### config.mk
export PLATFORM = ihp-sg13g2
export DESIGN_NAME = iir_tm_sequencer_flat
export DESIGN_NICKNAME = d
export VERILOG_FILES = /design/src/rtl/iir_tm_sequencer_if.sv /design/src/rtl/iir_tm_sequencer.sv /design/src/flat_wrapper.sv
export SDC_FILE = /design/constraint.sdc
export NUM_CORES = 1
export LEC_CHECK = 0
export ABC_AREA = 1
export BUFFER_PORTS_ARGS = -buffer_cell sg13g2_buf_2
export CAP_MARGIN = 0
export CORE_UTILIZATION = 30
export CTS_CLUSTER_DIAMETER = 80
export DETAILED_ROUTE_END_ITERATION = 10
export HOLD_SLACK_MARGIN = 0.15
export PLACE_DENSITY_LB_ADDON = 0.12
export SYNTH_ARGS = -nofsm -noshare
export SYNTH_HDL_FRONTEND = slang
export SYNTH_SLANG_ARGS = --single-unit
### constraint.sdc
create_clock -name CLK -period 3.5 [get_ports CLK]
set_clock_uncertainty 0.1 [all_clocks]
set_input_delay 0.35 -clock CLK [delete_from_list [all_inputs] [get_ports CLK]]
set_output_delay 0.35 -clock CLK [all_outputs]
set_load 0.01 [all_outputs]
### src/rtl/iir_tm_sequencer_if.sv
// iir_tm_sequencer_if: handshake, section-strobe and status bundle between the sequencer and its SOS datapath.
interface iir_tm_sequencer_if #(
    parameter int SW = 2,
    parameter int CW = 16
);
    logic          in_valid;
    logic          in_ready;
    logic          x_load;
    logic          sec_en;
    logic [SW-1:0] sec_idx;
    logic [SW-1:0] coef_addr;
    logic          first_sec;
    logic          last_sec;
    logic          dp_ovf;
    logic          y_load;
    logic          out_valid;
    logic          out_ovf;
    logic          ovf_clr;
    logic          ovf_sticky;
    logic          busy;
    logic [CW-1:0] sample_cnt;

    modport master (
        input  in_valid, dp_ovf, ovf_clr,
        output in_ready, x_load, sec_en, sec_idx, coef_addr, first_sec, last_sec,
               y_load, out_valid, out_ovf, ovf_sticky, busy, sample_cnt
    );

    modport slave (
        output in_valid, dp_ovf, ovf_clr,
        input  in_ready, x_load, sec_en, sec_idx, coef_addr, first_sec, last_sec,
               y_load, out_valid, out_ovf, ovf_sticky, busy, sample_cnt
    );
endinterface

### src/rtl/iir_tm_sequencer.sv
// iir_tm_sequencer: steps one sample through NO_SOS time-shared second-order sections.
module iir_tm_sequencer #(
    parameter int NO_SOS = 4,
    parameter int SW     = 2,
    parameter int CW     = 16
) (
    input logic                 CLK,
    input logic                 RESET,
    iir_tm_sequencer_if.master  bus
);
    typedef enum logic [1:0] {IDLE, LOAD, RUN, OUT} state_t;

    localparam logic [SW-1:0] K_LAST = SW'(NO_SOS - 1);

    state_t        state, state_nx;
    logic [SW-1:0] k;
    logic          acc;
    logic          sticky;
    logic          out_valid_q;
    logic          out_ovf_q;
    logic [CW-1:0] cnt;
    logic          run;
    logic          last;

    assign run  = state == RUN;
    assign last = run && k == K_LAST;

    always_ff @(posedge CLK) begin
        if (RESET) begin
            state       <= IDLE;
            k           <= '0;
            acc         <= 1'b0;
            sticky      <= 1'b0;
            out_valid_q <= 1'b0;
            out_ovf_q   <= 1'b0;
            cnt         <= '0;
        end else begin
            state       <= state_nx;
            // k returns to 0 after the last section so sec_idx idles at 0
            k           <= (run && !last) ? k + 1'b1 : '0;
            acc         <= state == LOAD ? 1'b0 : run ? (acc | bus.dp_ovf) : acc;
            sticky      <= (run && bus.dp_ovf) ? 1'b1 : bus.ovf_clr ? 1'b0 : sticky;
            out_valid_q <= state == OUT;
            out_ovf_q   <= state == OUT && acc;
            cnt         <= state == OUT ? cnt + 1'b1 : cnt;
        end
    end

    always_comb begin
        state_nx      = state;
        bus.in_ready  = 1'b0;
        bus.x_load    = 1'b0;
        bus.sec_en    = 1'b0;
        bus.y_load    = 1'b0;
        case (state)
            IDLE: begin
                bus.in_ready = 1'b1;
                state_nx     = bus.in_valid ? LOAD : IDLE;
            end
            LOAD: begin
                bus.x_load = 1'b1;
                state_nx   = RUN;
            end
            RUN: begin
                bus.sec_en = 1'b1;
                state_nx   = last ? OUT : RUN;
            end
            default: begin
                bus.y_load = 1'b1;
                state_nx   = IDLE;
            end
        endcase
    end

    assign bus.sec_idx    = k;
    assign bus.coef_addr  = k;
    assign bus.first_sec  = run && k == '0;
    assign bus.last_sec   = last;
    assign bus.out_valid  = out_valid_q;
    assign bus.out_ovf    = out_ovf_q;
    assign bus.ovf_sticky = sticky;
    assign bus.busy       = state != IDLE;
    assign bus.sample_cnt = cnt;
endmodule

### src/flat_wrapper.sv
// flat-port wrapper written by rule: the top's interface ports become plain ports
module iir_tm_sequencer_flat 
#(
    parameter int NO_SOS = 4,
    parameter int SW     = 2,
    parameter int CW     = 16
)
  (CLK, RESET, bus_in_valid, bus_dp_ovf, bus_ovf_clr, bus_in_ready, bus_x_load, bus_sec_en, bus_sec_idx, bus_coef_addr, bus_first_sec, bus_last_sec, bus_y_load, bus_out_valid, bus_out_ovf, bus_ovf_sticky, bus_busy, bus_sample_cnt);
  iir_tm_sequencer_if #(.SW(SW), .CW(CW)) bus_i ();
  input logic CLK;
  input logic RESET;
  input wire logic [$bits(bus_i.in_valid)-1:0] bus_in_valid;
  input wire logic [$bits(bus_i.dp_ovf)-1:0] bus_dp_ovf;
  input wire logic [$bits(bus_i.ovf_clr)-1:0] bus_ovf_clr;
  output wire logic [$bits(bus_i.in_ready)-1:0] bus_in_ready;
  output wire logic [$bits(bus_i.x_load)-1:0] bus_x_load;
  output wire logic [$bits(bus_i.sec_en)-1:0] bus_sec_en;
  output wire logic [$bits(bus_i.sec_idx)-1:0] bus_sec_idx;
  output wire logic [$bits(bus_i.coef_addr)-1:0] bus_coef_addr;
  output wire logic [$bits(bus_i.first_sec)-1:0] bus_first_sec;
  output wire logic [$bits(bus_i.last_sec)-1:0] bus_last_sec;
  output wire logic [$bits(bus_i.y_load)-1:0] bus_y_load;
  output wire logic [$bits(bus_i.out_valid)-1:0] bus_out_valid;
  output wire logic [$bits(bus_i.out_ovf)-1:0] bus_out_ovf;
  output wire logic [$bits(bus_i.ovf_sticky)-1:0] bus_ovf_sticky;
  output wire logic [$bits(bus_i.busy)-1:0] bus_busy;
  output wire logic [$bits(bus_i.sample_cnt)-1:0] bus_sample_cnt;
  assign bus_i.in_valid = bus_in_valid;
  assign bus_i.dp_ovf = bus_dp_ovf;
  assign bus_i.ovf_clr = bus_ovf_clr;
  assign bus_in_ready = bus_i.in_ready;
  assign bus_x_load = bus_i.x_load;
  assign bus_sec_en = bus_i.sec_en;
  assign bus_sec_idx = bus_i.sec_idx;
  assign bus_coef_addr = bus_i.coef_addr;
  assign bus_first_sec = bus_i.first_sec;
  assign bus_last_sec = bus_i.last_sec;
  assign bus_y_load = bus_i.y_load;
  assign bus_out_valid = bus_i.out_valid;
  assign bus_out_ovf = bus_i.out_ovf;
  assign bus_ovf_sticky = bus_i.ovf_sticky;
  assign bus_busy = bus_i.busy;
  assign bus_sample_cnt = bus_i.sample_cnt;
  iir_tm_sequencer #(.NO_SOS(NO_SOS), .SW(SW), .CW(CW)) u_core (.CLK(CLK), .RESET(RESET), .bus(bus_i));
endmodule
### ihp-sg13g2_excerpts/config.mk
# From ihp-sg13g2/config.mk (excerpt)
# A value set with ?= is a default, which the design's own settings replace.
export DONT_USE_CELLS += \
sg13g2_lgcp_1 \
sg13g2_sighold \
sg13g2_slgcp_1 \
sg13g2_dfrbp_2
export IO_PLACER_V ?= Metal2
export IO_PLACER_H ?= Metal3
export MIN_ROUTING_LAYER    ?= Metal2
export MAX_ROUTING_LAYER    ?= Metal5
### ihp-sg13g2_excerpts/tech.lef
# From ihp-sg13g2/lef/sg13g2_tech.lef (excerpt)
LAYER Metal2
  TYPE ROUTING ;
  DIRECTION VERTICAL ;
  PITCH 0.48 ;
  WIDTH 0.20 ;
END Metal2
LAYER Metal3
  TYPE ROUTING ;
  DIRECTION HORIZONTAL ;
  PITCH 0.42 ;
  WIDTH 0.20 ;
END Metal3
LAYER Metal4
  TYPE ROUTING ;
  DIRECTION VERTICAL ;
  PITCH 0.48 ;
  WIDTH 0.20 ;
END Metal4
LAYER Metal5
  TYPE ROUTING ;
  DIRECTION HORIZONTAL ;
  PITCH 0.42 ;
  WIDTH 0.20 ;
END Metal5
# From ihp-sg13g2/lef/sg13g2_stdcell.lef (excerpt)
SITE CoreSite
  CLASS CORE ;
  SIZE 0.48 BY 3.78 ;
END CoreSite
### ihp-sg13g2_excerpts/setRC.tcl
# From ihp-sg13g2/setRC.tcl (excerpt)
# kohm/um and pF/um, for estimates until the routed wires are extracted.
set_layer_rc -layer Metal2 -resistance 2.53519E-03 -capacitance 1.69121E-04
set_layer_rc -layer Metal3 -resistance 1.54329E-03 -capacitance 1.82832E-04
set_layer_rc -layer Metal4 -resistance 6.31424E-04 -capacitance 1.66454E-04
set_layer_rc -layer Metal5 -resistance 6.84051E-04 -capacitance 8.57431E-05
set_wire_rc -signal -resistance 2.07259E-03 -capacitance 1.73072E-04
set_wire_rc -clock -resistance 2.48603E-03 -capacitance 1.44812E-04
### ihp-sg13g2_excerpts/cells.lib
/* Excerpt of the cell library that the flow read, with its values unchanged. Cells: for some kinds
   of gate, the type with the most instances after synthesis (run 1). It also covers part of the
   worst setup path after synthesis (run 1). Delay tables are given for some arcs of that path.
   Other cells, attributes and tables are omitted. */
/* ihp-sg13g2/lib/sg13g2_stdcell_typ_1p20V_25C.lib */
library (sg13g2_stdcell_typ_1p20V_25C) {
  delay_model : table_lookup;
  capacitive_load_unit (1,pf);
  leakage_power_unit : "1pW";
  time_unit : "1ns";
  voltage_unit : "1V";
  input_threshold_pct_fall : 50;
  input_threshold_pct_rise : 50;
  nom_temperature : 25;
  nom_voltage : 1.2;
  output_threshold_pct_fall : 50;
  output_threshold_pct_rise : 50;
  slew_lower_threshold_pct_fall : 20;
  slew_lower_threshold_pct_rise : 20;
  slew_upper_threshold_pct_fall : 80;
  slew_upper_threshold_pct_rise : 80;
  operating_conditions (sg13g2_stdcell_typ_1p20V_25C) {
    process : 1;
    temperature : 25;
    voltage : 1.2;
  }
  lu_table_template (TIMING_DELAY_7x7ds1) {
    variable_1 : input_net_transition;
    variable_2 : total_output_net_capacitance;
  }
  cell (sg13g2_buf_1) {
    area : 7.2576;
    cell_leakage_power : 110.317;
    pin (X) {
      direction : "output";
      function : "A";
    }
    pin (A) {
      direction : "input";
      capacitance : 0.00226339;
      rise_capacitance : 0.00229273;
      fall_capacitance : 0.00223405;
    }
  }
  cell (sg13g2_dfrbpq_1) {
    area : 48.9888;
    cell_leakage_power : 510.516;
    pin (Q) {
      direction : "output";
      function : "IQ";
      timing () {
        related_pin : "CLK";
        timing_sense : non_unate;
        timing_type : rising_edge;
        cell_rise (TIMING_DELAY_7x7ds1) {
          index_1 ("0.0186, 0.0966, 0.174, 0.3294, 0.6408, 1.263, 2.5074");
          index_2 ("0.001, 0.0234, 0.039, 0.0648, 0.108, 0.18, 0.3");
          values ( \
            "0.156312, 0.221556, 0.264872, 0.336742, 0.456284, 0.655461, 0.98727", \
            "0.193883, 0.259702, 0.303134, 0.374646, 0.494267, 0.693571, 1.02603", \
            "0.219552, 0.28525, 0.328671, 0.400172, 0.519756, 0.718981, 1.05283", \
            "0.258003, 0.323679, 0.367198, 0.438686, 0.558207, 0.75734, 1.0894", \
            "0.313349, 0.378983, 0.422406, 0.494019, 0.613563, 0.812697, 1.14462", \
            "0.389671, 0.455303, 0.498808, 0.570266, 0.689911, 0.889149, 1.22102", \
            "0.492522, 0.55849, 0.601935, 0.673454, 0.793027, 0.992345, 1.32417" \
          );
        }
      }
    }
    pin (CLK) {
      direction : "input";
      capacitance : 0.00276968;
      rise_capacitance : 0.00296935;
      fall_capacitance : 0.00253673;
    }
    pin (D) {
      direction : "input";
      capacitance : 0.00141962;
      rise_capacitance : 0.00140953;
      fall_capacitance : 0.00142972;
    }
    pin (RESET_B) {
      direction : "input";
      capacitance : 0.00508666;
      rise_capacitance : 0.00509659;
      fall_capacitance : 0.00507838;
    }
    ff (IQ,IQN) {
      clear : "RESET_B'";
      clocked_on : "CLK";
      next_state : "D";
    }
  }
  cell (sg13g2_inv_1) {
    area : 5.4432;
    cell_leakage_power : 63.0032;
    pin (Y) {
      direction : "output";
      function : "!(A)";
    }
    pin (A) {
      direction : "input";
      capacitance : 0.00286745;
      rise_capacitance : 0.0029192;
      fall_capacitance : 0.00281571;
    }
  }
  cell (sg13g2_nand2_1) {
    area : 7.2576;
    cell_leakage_power : 81.2456;
    pin (Y) {
      direction : "output";
      function : "!(A*B)";
    }
    pin (A) {
      direction : "input";
      capacitance : 0.00288593;
      rise_capacitance : 0.00292764;
      fall_capacitance : 0.00284422;
    }
    pin (B) {
      direction : "input";
      capacitance : 0.00297812;
      rise_capacitance : 0.00309603;
      fall_capacitance : 0.0028602;
    }
  }
  cell (sg13g2_nand2_2) {
    area : 10.8864;
    pin (Y) {
      direction : "output";
      function : "!(A*B)";
      timing () {
        related_pin : "B";
        timing_sense : negative_unate;
        timing_type : combinational;
        cell_fall (TIMING_DELAY_7x7ds1) {
          index_1 ("0.0186, 0.0966, 0.174, 0.3294, 0.6408, 1.263, 2.5074");
          index_2 ("0.001, 0.0468, 0.078, 0.1296, 0.216, 0.36, 0.6");
          values ( \
            "0.0335398, 0.133185, 0.199677, 0.309473, 0.493418, 0.799786, 1.31017", \
            "0.0573555, 0.170153, 0.237361, 0.347459, 0.53152, 0.838136, 1.34871", \
            "0.0707263, 0.201703, 0.271956, 0.383336, 0.567648, 0.874229, 1.38559", \
            "0.0874377, 0.253501, 0.332187, 0.450887, 0.638709, 0.946017, 1.45676", \
            "0.109149, 0.33448, 0.431088, 0.567201, 0.771483, 1.08904, 1.60204", \
            "0.141235, 0.454795, 0.580609, 0.752435, 0.993675, 1.34648, 1.8855", \
            "0.190172, 0.620193, 0.797667, 1.02807, 1.33693, 1.76615, 2.37824" \
          );
        }
      }
    }
    pin (A) {
      direction : "input";
      capacitance : 0.00559162;
      rise_capacitance : 0.00568422;
      fall_capacitance : 0.00549903;
    }
    pin (B) {
      direction : "input";
      capacitance : 0.00571313;
      rise_capacitance : 0.00595231;
      fall_capacitance : 0.00547395;
    }
  }
  cell (sg13g2_nor2_1) {
    area : 7.2576;
    cell_leakage_power : 82.9235;
    pin (Y) {
      direction : "output";
      function : "!(A+B)";
    }
    pin (A) {
      direction : "input";
      capacitance : 0.00304068;
      rise_capacitance : 0.00301218;
      fall_capacitance : 0.00306918;
    }
    pin (B) {
      direction : "input";
      capacitance : 0.00291906;
      rise_capacitance : 0.00299277;
      fall_capacitance : 0.00284534;
    }
  }
  cell (sg13g2_nor3_2) {
    area : 16.3296;
    pin (Y) {
      direction : "output";
      function : "!(A+B+C)";
      timing () {
        related_pin : "C";
        timing_sense : negative_unate;
        timing_type : combinational;
        cell_rise (TIMING_DELAY_7x7ds1) {
          index_1 ("0.0186, 0.0966, 0.174, 0.3294, 0.6408, 1.263, 2.5074");
          index_2 ("0.001, 0.0468, 0.078, 0.1296, 0.216, 0.36, 0.6");
          values ( \
            "0.0462979, 0.253526, 0.390759, 0.617562, 0.997037, 1.62928, 2.68308", \
            "0.0695274, 0.282839, 0.420789, 0.648393, 1.02916, 1.66096, 2.71514", \
            "0.0837911, 0.313448, 0.451341, 0.678827, 1.05892, 1.69223, 2.74592", \
            "0.103388, 0.372808, 0.514885, 0.74282, 1.1224, 1.75539, 2.80949", \
            "0.131708, 0.469908, 0.631673, 0.872589, 1.25616, 1.88833, 2.94145", \
            "0.171893, 0.606864, 0.806901, 1.08925, 1.50625, 2.1514, 3.20189", \
            "0.229713, 0.794729, 1.05377, 1.40776, 1.91268, 2.63493, 3.73142" \
          );
        }
      }
    }
    pin (A) {
      direction : "input";
      capacitance : 0.00575969;
      rise_capacitance : 0.00569391;
      fall_capacitance : 0.00582547;
    }
    pin (B) {
      direction : "input";
      capacitance : 0.0057518;
      rise_capacitance : 0.00575015;
      fall_capacitance : 0.00575344;
    }
    pin (C) {
      direction : "input";
      capacitance : 0.00557185;
      rise_capacitance : 0.00574315;
      fall_capacitance : 0.00540054;
    }
  }
}
# The excerpt's cells in the synthesized netlist (run 1)
synth_cells_by_type:
  columns: ["lib_cell", "n", "total_area_um2"]
  rows:
  - ["dfrbpq_1", 24, 1175.7]
  - ["nor2_1", 24, 174.2]
  - ["inv_1", 17, 92.5]
  - ["nand2_1", 10, 72.6]
  - ["buf_1", 4, 29.0]
  - ["nor3_2", 2, 32.7]
  - ["nand2_2", 2, 21.8]
  - ["other types (12)", 36, 353.8]
  - ["all cells", 119, 1952.3]

# Worst setup path after synthesis (run 1), arc by arc
# Ideal clock, no wire load.
synth_launch:
  path_kind: "register to register"
  launch_clk_at_ns: 0.0000
synth_path_arcs:
  columns: ["lib_cell", "pins", "edges", "in_slew_ns", "load_cap_pF", "arc_delay_ns", "t_out_ns"]
  rows:
  - ["dfrbpq_1", "CLK->Q", "rise->rise", 0.0000, 0.0173, 0.1947, 0.1947]
  - ["nand2_2", "B->Y", "rise->fall", 0.0797, 0.0172, 0.0910, 0.2858]
  - ["nor2_2", "A->Y", "fall->rise", 0.0697, 0.0118, 0.0892, 0.3750]
  - ["nand4_1", "A->Y", "rise->fall", 0.0718, 0.0111, 0.1576, 0.5326]
  - ["nor3_2", "C->Y", "fall->rise", 0.1602, 0.0118, 0.1349, 0.6675]
  - ["nand4_1", "A->Y", "rise->fall", 0.1281, 0.0137, 0.1996, 0.8670]
  - ["nor3_2", "C->Y", "fall->rise", 0.1925, 0.0118, 0.1415, 1.0085]
  - ["nand3_1", "A->Y", "rise->fall", 0.1325, 0.0078, 0.1242, 1.1327]
  - ["nand2b_2", "B->Y", "fall->rise", 0.1042, 0.0027, 0.0430, 1.1757]
  - ["nor2b_2", "B_N->Y", "rise->rise", 0.0330, 0.0014, 0.0868, 1.2625]
synth_path_end:
  arrival_time_ns: 1.2625
  required_time_ns: 3.2810
  path_slack_ns: 2.0185

==> key figures, run 1 <==
Status
  • Status: complete, no violations

STA
  • Final Worst Setup Slack: ~1800 ps
  • Final Hold Violating Endpoints: 0
  • Max frequency: between 500 and 600 MHz
  • Max-fanout violation count: 0
  • Worst slew margin: 91.65%
  • Worst Tran Pin Value: around 210 ps
  • RSZ-0062 raised after global routing: false
  • Final setup viols: 0
  • Max Slew Vio Count: 0
  • Tmin final: about 1700 ps
  • Setup TNS: 0 ps
  • Final worst path period share: between 40% and 50%

Clock network
  • Postcts setup bufs: 0
  • Total CTS buffers: 5
  • CTS-repair resized insts: 0
  • CTS Hold Bufs: 0
  • Root Driver: buf_4
  • Worst-Skew Late Latency: about 190 ps
  • Clock sink count: 24
  • CTS tree: built
  • Clock Tree Buf Depth: 2
  • Clock transition at the registers of the reported paths: around 50 ps
  • H-tree Lvls: 2

Die
  • I/O pins: 35
  • Die X: between 100 and 150 µm
  • Row cnt: 20
  • Die ar.: about 13,000 µm²
  • Core Region: 6060 µm²
  • Die Y: about 120 µm
  • Tap cells: 0
  • Initial Util: roughly 32%

Hold path
  • Hold crit path type: reg2reg

Detailed routing
  • Via Count: between 800 and 900
  • Drt first pass iters: 3
  • Wirelength, routed: about 3.3 mm
  • WL Metal3: approximately 1.5 mm
  • Highest Signal Layer: Metal3
  • Vias/cell: 4.531
  • Metal2 Wirelength: about 1.7 mm
  • Post-route ant nets: 0
  • DR iter-0 viols: 39
  • WL/cell: 18.34 µm
  • Metal4 WL: 0 µm
  • DRC violations left: 0

Synthesis
  • Synth warnings: 1
  • Seq cells post-synth: 24
  • Post-Syn Instances: between 100 and 150
  • Top-area cell type share of the netlist area: about three fifths
  • Seq/Total Area, Yosys: 60.22%
  • Synthesized area per cell: 16.41 µm²
  • Cell types occupying the most area after synthesis: dfrbpq_1 60%, nor2_1 8.9%, nor3_1 6.5%
  • Cell Area, Synth: 1952 µm²
  • Area leader, netlist: dfrbpq_1
  • Yosys cell types: 19

Setup path
  • Crit path capture type: flop
  • R2R setup slack: ~1800 ps
  • CP delay by family, top: simple AND/OR/NAND/NOR gates
  • Startpoint types: flop
  • CP Buf/Inv Count: 0
  • WP data required: between 3000 and 4000 ps
  • Worst path cell trace: nand2_2 -> nor2_2 -> nand4_1 -> nor3_2 -> nand4_1 -> nor3_2 -> nand3_1 -> nand2b_2 -> nor2b_2
  • Critical path fanouts, max: 5
  • CP max-delay cell: dfrbpq_1
  • Critical path arrival: approximately 1700 ps
  • Critical path type: reg2reg
  • Delay of the slowest critical-path stage: between 200 and 250 ps

Cells and area
  • Fillcell total: a little over 400
  • Area delta synth->final: 27.32%
  • Nets: about 190
  • Commonest non-fill, non-tap cells in the layout: 34 x buf_2, 24 x nor2_1, 24 x dfrbpq_1, 24 x tiehi, 17 x inv_1
  • Layout cell share with drive strength beyond 1: 27.37%
  • Most common cell after layout, fill and taps aside: buf_2
  • Inserted Diodes: 0

GRT
  • Total track usage: about 3.6%
  • Initial antenna violation count: 0
  • GR Overflow Total: 0
  • Pin count of the biggest net entering global routing: 9
  • Global-route wire length before repair: between 5 and 6 mm
  • Number of global-route vias before repair: a little over 800

Pwr
  • Sequential Power Share: 74.4%
  • Psw: between 0.07 and 0.08 mW
  • Logic pwr share: between 4 and 5%
  • Leak pwr: ~230 nW
  • Cell-internal power: ~0.44 mW
  • Clock share of power: between 20% and 30%
  • Sw Ratio: roughly 14%
  • Cell area power density: just over 200 nW/µm²
  • Peak supply drop: around 1.7 mV

Placed design
  • DP HPWL: between 2 and 3 mm
  • # port buffers: 34
  • GPL Wtd Cong: 0.5006
  • Pre-CTS WS: 1824 ps

Flow run
  • Max-cap violations: 0
==> worst reg2reg max path, stage by stage, from the launching register on <==
cell      delay, ps
dfrbpq_1        220
nand2_2         100
nor2_2          110
nand4_1         180
nor3_2          160
nand4_1         220
nor3_2          170
nand3_1         160
nand2b_2         50
nor2b_2          90
==> metrics by stage <==
step | power (mW) | area [µm²] | hold WS, ps | instances | util, %
floorplan | 0.3998 | 2119 | 158.5 | 142 | -
global placement | 0.4111 | 2413 | 183.6 | 174 | 39.82
detailed placement | 0.4114 | 2413 | 184.2 | 174 | 39.82
CTS | 0.5195 | 2486 | 196.8 | 179 | 41.02
global route | 0.5331 | 2486 | 194.3 | 179 | 41.02
finish | 0.5130 | 2486 | 196.6 | 179 | 41.02
==> synth_stat cells <==
cell / number
nand2_1: 10
nor2b_1: 3
nand3_1: 2
tiehi: 1
a21oi_1: 3
nor2b_2: 2
nand4_1: 3
nand2b_2: 1
inv_1: 17
nand2b_1: 1
o21ai_1: 2
nor2_2: 3
a221oi_1: 1
nand2_2: 2
nor2_1: 24
buf_1: 4
dfrbpq_1: 24
nor3_1: 14
nor3_2: 2
==> power by group through the flow <==
stage                     clock (mW)  sequential, mW  combinational (mW)
after floorplan                    0           0.387              0.0132
after global placement             0           0.386              0.0249
after detailed placement           0           0.386              0.0251
after CTS                      0.113           0.381              0.0251
after global routing           0.124           0.382              0.0280
final                          0.107           0.381              0.0246
==> final timing paths <==
path | startpoint | to | cells after the start
min reg2reg | u_core.acc | u_core.bus.out_ovf | 2
min | u_core.acc | u_core.bus.out_ovf | 2
max reg2reg | u_core.state[0] | u_core.bus.sample_cnt[15] | 9
max | u_core.state[0] | u_core.bus.sample_cnt[15] | 9
==> sequential cells by signal (all words and copies together) (netlist names) <==
signal / count
u_core.acc: 1
u_core.bus.ovf_sticky: 1
u_core.bus.coef_addr: 2
u_core.state: 2
u_core.bus.out_ovf: 1
u_core.bus.sample_cnt: 16
u_core.bus.out_valid: 1
==> layer usage <==
metal | vias to the layer above | track usage (%)
Metal5 | - | 0
Metal4 | 0 | 0
Metal3 | 0 | 6.420
Metal1 | 494 | -
Metal2 | 317 | 8.193
==> cell families (layout without fill, tap and decap cells) <==
family,after synthesis,after routing,synth area share (%)
other cells,1,24,0.3717
simple gates,67,67,30.11
compound gates,6,6,3.067
buf+inv,21,58,6.227
flops,24,24,60.22
==> layout make-up <==
type | instances | area (µm²) | area share, %
multi-input cells | 73 | 647.7 | 26.06
flip-flops and latches | 24 | 1176 | 47.30
clock buffers | 5 | 72.58 | 2.920
inverters | 17 | 92.53 | 3.723
repair buffers | 36 | 323.0 | 12.99
tie cells | 24 | 174.2 | 7.007
Power figures use the tool's default switching activity.
==> run 2, diff against run 1 <==
- ABC_AREA: 1 -> 0
- clock period: 3.5 -> 1.4 ns (I/O delays scaled with it)
==> key figures, run 2 <==
Synthesis
  • Seq cells post-synth: 24
  • Synth warnings: 1
  • Top FF cell, synth: dfrbpq_1
  • Seq/Total Area, Yosys: about 57%
  • Cell Area, Synth: between 2000 and 2500 µm²
  • Post-synth top cells: 24 x dfrbpq_1, 17 x nor2_1, 7 x nand2_1, 7 x xnor2_1
  • Cell with the most instances after synthesis: dfrbpq_1
  • Yosys cell types: 25
  • Top-area cell type share of the netlist area: between 50% and 60%
  • Post-Syn Instances: around 120
  • Area leader, netlist: dfrbpq_1
  • Cell types occupying the most area after synthesis: dfrbpq_1 57%, nor2_1 6.0%, xnor2_1 4.9%
  • Synthesized area per cell: approximately 18 µm²

Cells and area
  • Area delta synth->final: 29.01%
  • Commonest non-fill, non-tap cells in the layout: 34 x buf_2, 24 x dfrbpq_1, 24 x tiehi
  • Nets: roughly 190
  • Number of flip-flops in the largest register: 16
  • Post-route cell area: about 2700 µm²
  • Layout cell share with drive strength beyond 1: roughly 22%
  • Inserted Diodes: 0
  • Most common cell after layout, fill and taps aside: buf_2

Clock network
  • Clock Tree Buf Depth: 2
  • CTS tree: built
  • Clock transition at the registers of the reported paths: approximately 40 ps
  • Postcts setup bufs: 0
  • Clock sink count: 24
  • Total CTS buffers: 5
  • Worst-Skew Late Latency: 190 ps
  • H-tree Lvls: 2
  • Root Driver: buf_4

Die
  • I/O pins: 35
  • Initial Util: a little under a third
  • Tap cells: 0
  • Die ar.: 13,880 µm²
  • Row cnt: 21
  • Die Y: between 100 and 150 µm
  • Die X: around 120 µm
  • Core Region: about 6500 µm²

GRT
  • Total track usage: under 10%
  • Global-route wire length before repair: 6.062 mm
  • Pin count of the biggest net entering global routing: 9
  • GR Overflow Total: 0
  • Number of global-route vias before repair: between 900 and 1,000
  • Initial antenna violation count: 0

Pwr
  • Peak supply drop: 4.236 mV
  • Logic pwr share: under 10%
  • Total power: about 1.3 mW
  • Sw Ratio: 13.81%
  • Cell-internal power: approximately 1.1 mW
  • Cell area power density: roughly 480 nW/µm²
  • Leak pwr: ~250 nW
  • Clock share of power: a little over a fifth
  • Sequential Power Share: between 70 and 80%
  • Psw: 0.1752 mW

Detailed routing
  • Via Count: between 800 and 900
  • DR iter-0 viols: 31
  • Drt first pass iters: 4
  • Metal2 Wirelength: around 2.2 mm
  • Metal4 WL: roughly 31 µm
  • WL Metal3: roughly 1.5 mm
  • WL/cell: about 21 µm
  • Vias/cell: about 4.8
  • Post-route ant nets: 0
  • DRC violations left: 0
  • Wirelength, routed: 3.694 mm

Setup path
  • Critical path fanouts, max: 7
  • Critical path arrival: between 1000 and 1500 ps
  • CP delay by family, top: simple AND/OR/NAND/NOR gates
  • R2R setup slack: roughly 120 ps
  • Delay of the slowest critical-path stage: 320 ps
  • Cell count of the worst reg-to-reg path: 4
  • RR Startpoint: u_core.state[0]
  • Startpoint types: flop
  • WP depth: 4
  • Worst flop-to-flop path endpoint: u_core.bus.sample_cnt[15]
  • Critical path type: reg2reg
  • Worst path cell trace: nand4_1 -> or4_1 -> or3_1 -> a21oi_1
  • CP max-delay cell: or4_1
  • Crit path capture type: flop
  • WP data required: approximately 1400 ps
  • CP Buf/Inv Count: 0

STA
  • Hold Slack: approximately 180 ps
  • Tmin final: between 1000 and 1500 ps
  • Final setup viols: 0
  • Final worst path period share: approximately nine tenths
  • Setup TNS: 0 ps
  • Worst Tran Pin Value: ~230 ps
  • Final Hold Violating Endpoints: 0
  • Max-fanout violation count: 0
  • RSZ-0062 raised after global routing: false
  • Worst slew margin: 90.79%
  • Final Worst Setup Slack: ~120 ps
  • Max frequency: 781.3 MHz
  • Max Slew Vio Count: 0

Placed design
  • GPL Wtd Cong: 0.4709
  • DP HPWL: about 3.0 mm
  • # port buffers: 34
  • Pre-CTS WS: ~140 ps
  • Placed Area: 2517 µm²

Hold path
  • Hold Crit Depth: 1
  • Hold crit path type: reg2reg
  • HP Start: u_core.acc
  • Hold endpoint: u_core.bus.out_ovf

Status
  • Status: complete, no violations

Flow run
  • Max-cap violations: 0
## run 2: cell count changes after synthesis, moves of 3 or more
cell,delta
and2_1,+3
inv_1,-11
nand2_1,-3
nand4_1,+3
nor2_1,-7
nor2_2,-3
nor3_1,-8
xnor2_1,+7
xor2_1,+6
## run 2: power by group through the flow
stage	Sequential, mW	Clock (mW)	Combinational [mW]
after floorplan	0.952	0	0.0297
after global placement	0.952	0	0.0518
final	0.941	0.269	0.0583
after detailed placement	0.953	0	0.0516
after global routing	0.940	0.314	0.0660
after CTS	0.940	0.285	0.0584
## run 2: timing repair
item                                   4_1_cts  5_1_grt
gates resized for setup                      0        0
endpoints found under the hold margin        8        0
setup endpoints to repair                    0        0
hold buffers                                 4        0
## run 2: through the flow
stage	utilization, %	std cells
final	40.74	179
after global routing	40.74	179
after CTS	40.74	179
after detailed placement	38.62	170
after global placement	38.62	170
after floorplan	-	138
## run 2: layout make-up
cell class	count	area [µm²]
fill	423	3861
sequential	24	1176
multi-input combinational	78	796.5
timing repair buffer	42	402.8
tie	24	174.2
clock buffer	5	72.58
inverter	6	32.66
## run 2: worst max path at each step
stage	from	to	slack (ps)
after floorplan	u_core.bus.sample_cnt[1]	u_core.bus.sample_cnt[15]	270
after global placement	u_core.state[0]	u_core.bus.sample_cnt[15]	180
after detailed placement	u_core.state[0]	u_core.bus.sample_cnt[15]	140
after CTS	u_core.state[0]	u_core.bus.sample_cnt[15]	120
after global routing	u_core.state[0]	u_core.bus.sample_cnt[15]	10
final	u_core.state[0]	u_core.bus.sample_cnt[15]	120
## run 2: cells by family after synthesis
| family | count (synthesis) | share of synthesized area, % |
|---|---|---|
| and+or+nand+nor | 55 | 24.07 |
| buffers and inverters | 12 | 3.792 |
| other | 1 | 0.3527 |
| DFF | 24 | 57.14 |
| muxes | 2 | 1.764 |
| AOI/OAI and AO/OA | 8 | 3.700 |
| xor gates and xnor gates | 13 | 9.171 |
## run 2: worst register-to-register path, stage by stage, from the launching register on
cell and delay (ps):
dfrbpq_1 240, nand4_1 250, or4_1 320, or3_1 170
a21oi_1 70
## run 2: metal layers
metal / up-vias / GRT usage [%] / part of all wire, %
Metal1: 506 / - / -
Metal5: - / 0 / 0
Metal4: 0 / 0 / 0.84
Metal2: 353 / 10.84 / 60
Metal3: 2 / 5.835 / 40
==> run 3, diff against run 2 <==
- CTS_BUF_LIST: default -> sg13g2_buf_2
==> key figures, run 3 (synthesis gave the netlist of run 2 again) <==
Status
  • Status: complete, no violations

Pwr
  • Clock share of power: between 10% and 20%
  • Sequential Power Share: roughly 78%
  • Peak supply drop: around 4.2 mV
  • Psw: between 0.15 and 0.2 mW
  • Cell area power density: 456.1 nW/µm²
  • Logic pwr share: under 10%
  • Cell-internal power: between 1 and 1.5 mW
  • Sw Ratio: between 10% and 20%
  • Leak pwr: about 250 nW

Placed design
  • GPL Wtd Cong: roughly 0.47
  • Pre-CTS WS: between 100 and 150 ps
  • DP HPWL: ~3.0 mm
  • # port buffers: 34

Clock network
  • Clock transition at the registers of the reported paths: roughly 70 ps
  • CTS-repair resized insts: 0
  • H-tree Lvls: 2
  • Clock Tree Buf Depth: 2
  • Postcts setup bufs: 0
  • Worst-Skew Late Latency: approximately 200 ps
  • Total CTS buffers: 5
  • CTS tree: built
  • Root Driver: buf_2
  • Clock sink count: 24

Setup path
  • WP data required: approximately 1400 ps
  • Critical path fanouts, max: 7
  • RR Startpoint: u_core.state[0]
  • Worst flop-to-flop path endpoint: u_core.bus.ovf_sticky
  • Cell count of the worst reg-to-reg path: 5
  • Critical path arrival: 1250 ps
  • CP startpoint: u_core.state[0]
  • Crit path capture type: flop
  • R2R setup slack: around 130 ps
  • Startpoint types: flop
  • Critical path type: reg2reg
  • Crit path to: u_core.bus.ovf_sticky

GRT
  • Number of global-route vias before repair: 948
  • GR Layer Usage Metal2: ~11%
  • Initial antenna violation count: 0
  • GR Overflow Total: 0
  • Global-route wire length before repair: 6.055 mm
  • Metal4 Usage GRT: 0%
  • Total track usage: around 4%
  • Pin count of the biggest net entering global routing: 9
  • Busiest grt layer: Metal2
  • Metal3 Track Usage GR: between 5 and 6%

STA
  • Worst Tran Pin Value: ~230 ps
  • Hold Slack: between 150 and 200 ps
  • Max frequency: ~790 MHz
  • Max-fanout violation count: 0
  • Final worst path period share: about nine tenths
  • Worst slew margin: 90.78%
  • Setup TNS: 0 ps
  • Max Slew Vio Count: 0
  • RSZ-0062 raised after global routing: false
  • Final setup viols: 0
  • Final Worst Setup Slack: 127.1 ps
  • Final Hold Violating Endpoints: 0
  • Tmin final: roughly 1300 ps

Cells and area
  • Final Util: about two fifths
  • Inserted Diodes: 0
  • Most common cell after layout, fill and taps aside: buf_2
  • Number of flip-flops in the largest register: 16
  • Nets: about 190
  • Layout cell share with drive strength beyond 1: between 20% and 30%
  • Area delta synth->final: 27.69%
  • Commonest non-fill, non-tap cells in the layout: 39 x buf_2, 24 x dfrbpq_1, 24 x tiehi

Detailed routing
  • Metal2 Wirelength: around 2.2 mm
  • Post-route ant nets: 0
  • Drt first pass iters: 3
  • WL Metal3: approximately 1.5 mm
  • WL/cell: between 20 and 25 µm
  • Vias/cell: 4.788
  • Wirelength, routed: roughly 3.7 mm
  • Via Count: 857
  • DRC violations left: 0
  • Metal4 WL: 1 µm
  • DR iter-0 viols: 21

Die
  • Row cnt: 21
  • Initial Util: about a third
  • I/O pins: 35
  • Core Region: around 6500 µm²
  • Die Y: around 120 µm
  • Die ar.: roughly 14,000 µm²
  • Die X: about 120 µm
  • Tap cells: 0

Flow run
  • Max-cap violations: 0

Hold path
  • Hold crit path type: reg2reg
[run 3: area by class of cell]
class,count,area (µm²)
Inverter,6,32.66
Clock buffer,5,45.36
Timing Repair Buffer,42,402.8
Multi-Input combinational cell,78,796.5
Tie cell,24,174.2
Sequential cell,24,1176
Fill cell,427,3888
[run 3: per-stage QoR]
stage | std cells | instance area (µm²) | total power [mW]
floorplan | 138 | 2224 | 0.9817
global placement | 170 | 2517 | 1.004
detailed placement | 170 | 2517 | 1.004
CTS | 179 | 2627 | 1.211
global route | 179 | 2627 | 1.245
finish | 179 | 2627 | 1.198
[run 3: worst min path at each step]
stage	from	endpoint	slack, ps	cells past startpoint
after detailed placement	u_core.acc	u_core.bus.out_ovf	170	1
after CTS	u_core.acc	u_core.bus.out_ovf	190	1
after global routing	u_core.acc	u_core.bus.out_ovf	210	1
after floorplan	bus_dp_ovf	u_core.bus.ovf_sticky	150	2
final	u_core.acc	u_core.bus.out_ovf	180	1
after global placement	u_core.acc	u_core.bus.out_ovf	170	1
[run 3: per-layer routing]
layer / up-vias / share of wire [%]
Metal5: - / 0
Metal4: 0 / 0.027
Metal3: 2 / 40
Metal2: 351 / 60
Metal1: 504 / -
[run 3: power groups by stage]
stage / clock network, mW / registers [mW] / logic (mW)
floorplan: 0 / 0.952 / 0.0297
global placement: 0 / 0.952 / 0.0518
detailed placement: 0 / 0.953 / 0.0516
CTS: 0.220 / 0.933 / 0.0584
global route: 0.247 / 0.931 / 0.0660
finish: 0.205 / 0.935 / 0.0582
[run 3: timing repair]
| item | in CTS | in global routing |
|---|---|---|
| endpoints found under the setup margin | 0 | 1 |
| hold buffers | 4 | 0 |
| endpoints found under the hold margin | 8 | 0 |
[run 3: critical path, stage by stage (launching register included)]
cell and delay [ps]:
dfrbpq_1 240, nand2b_1 180, inv_1 120, a22oi_1 80, dlygate4sd3_1 390, nor2_1 50
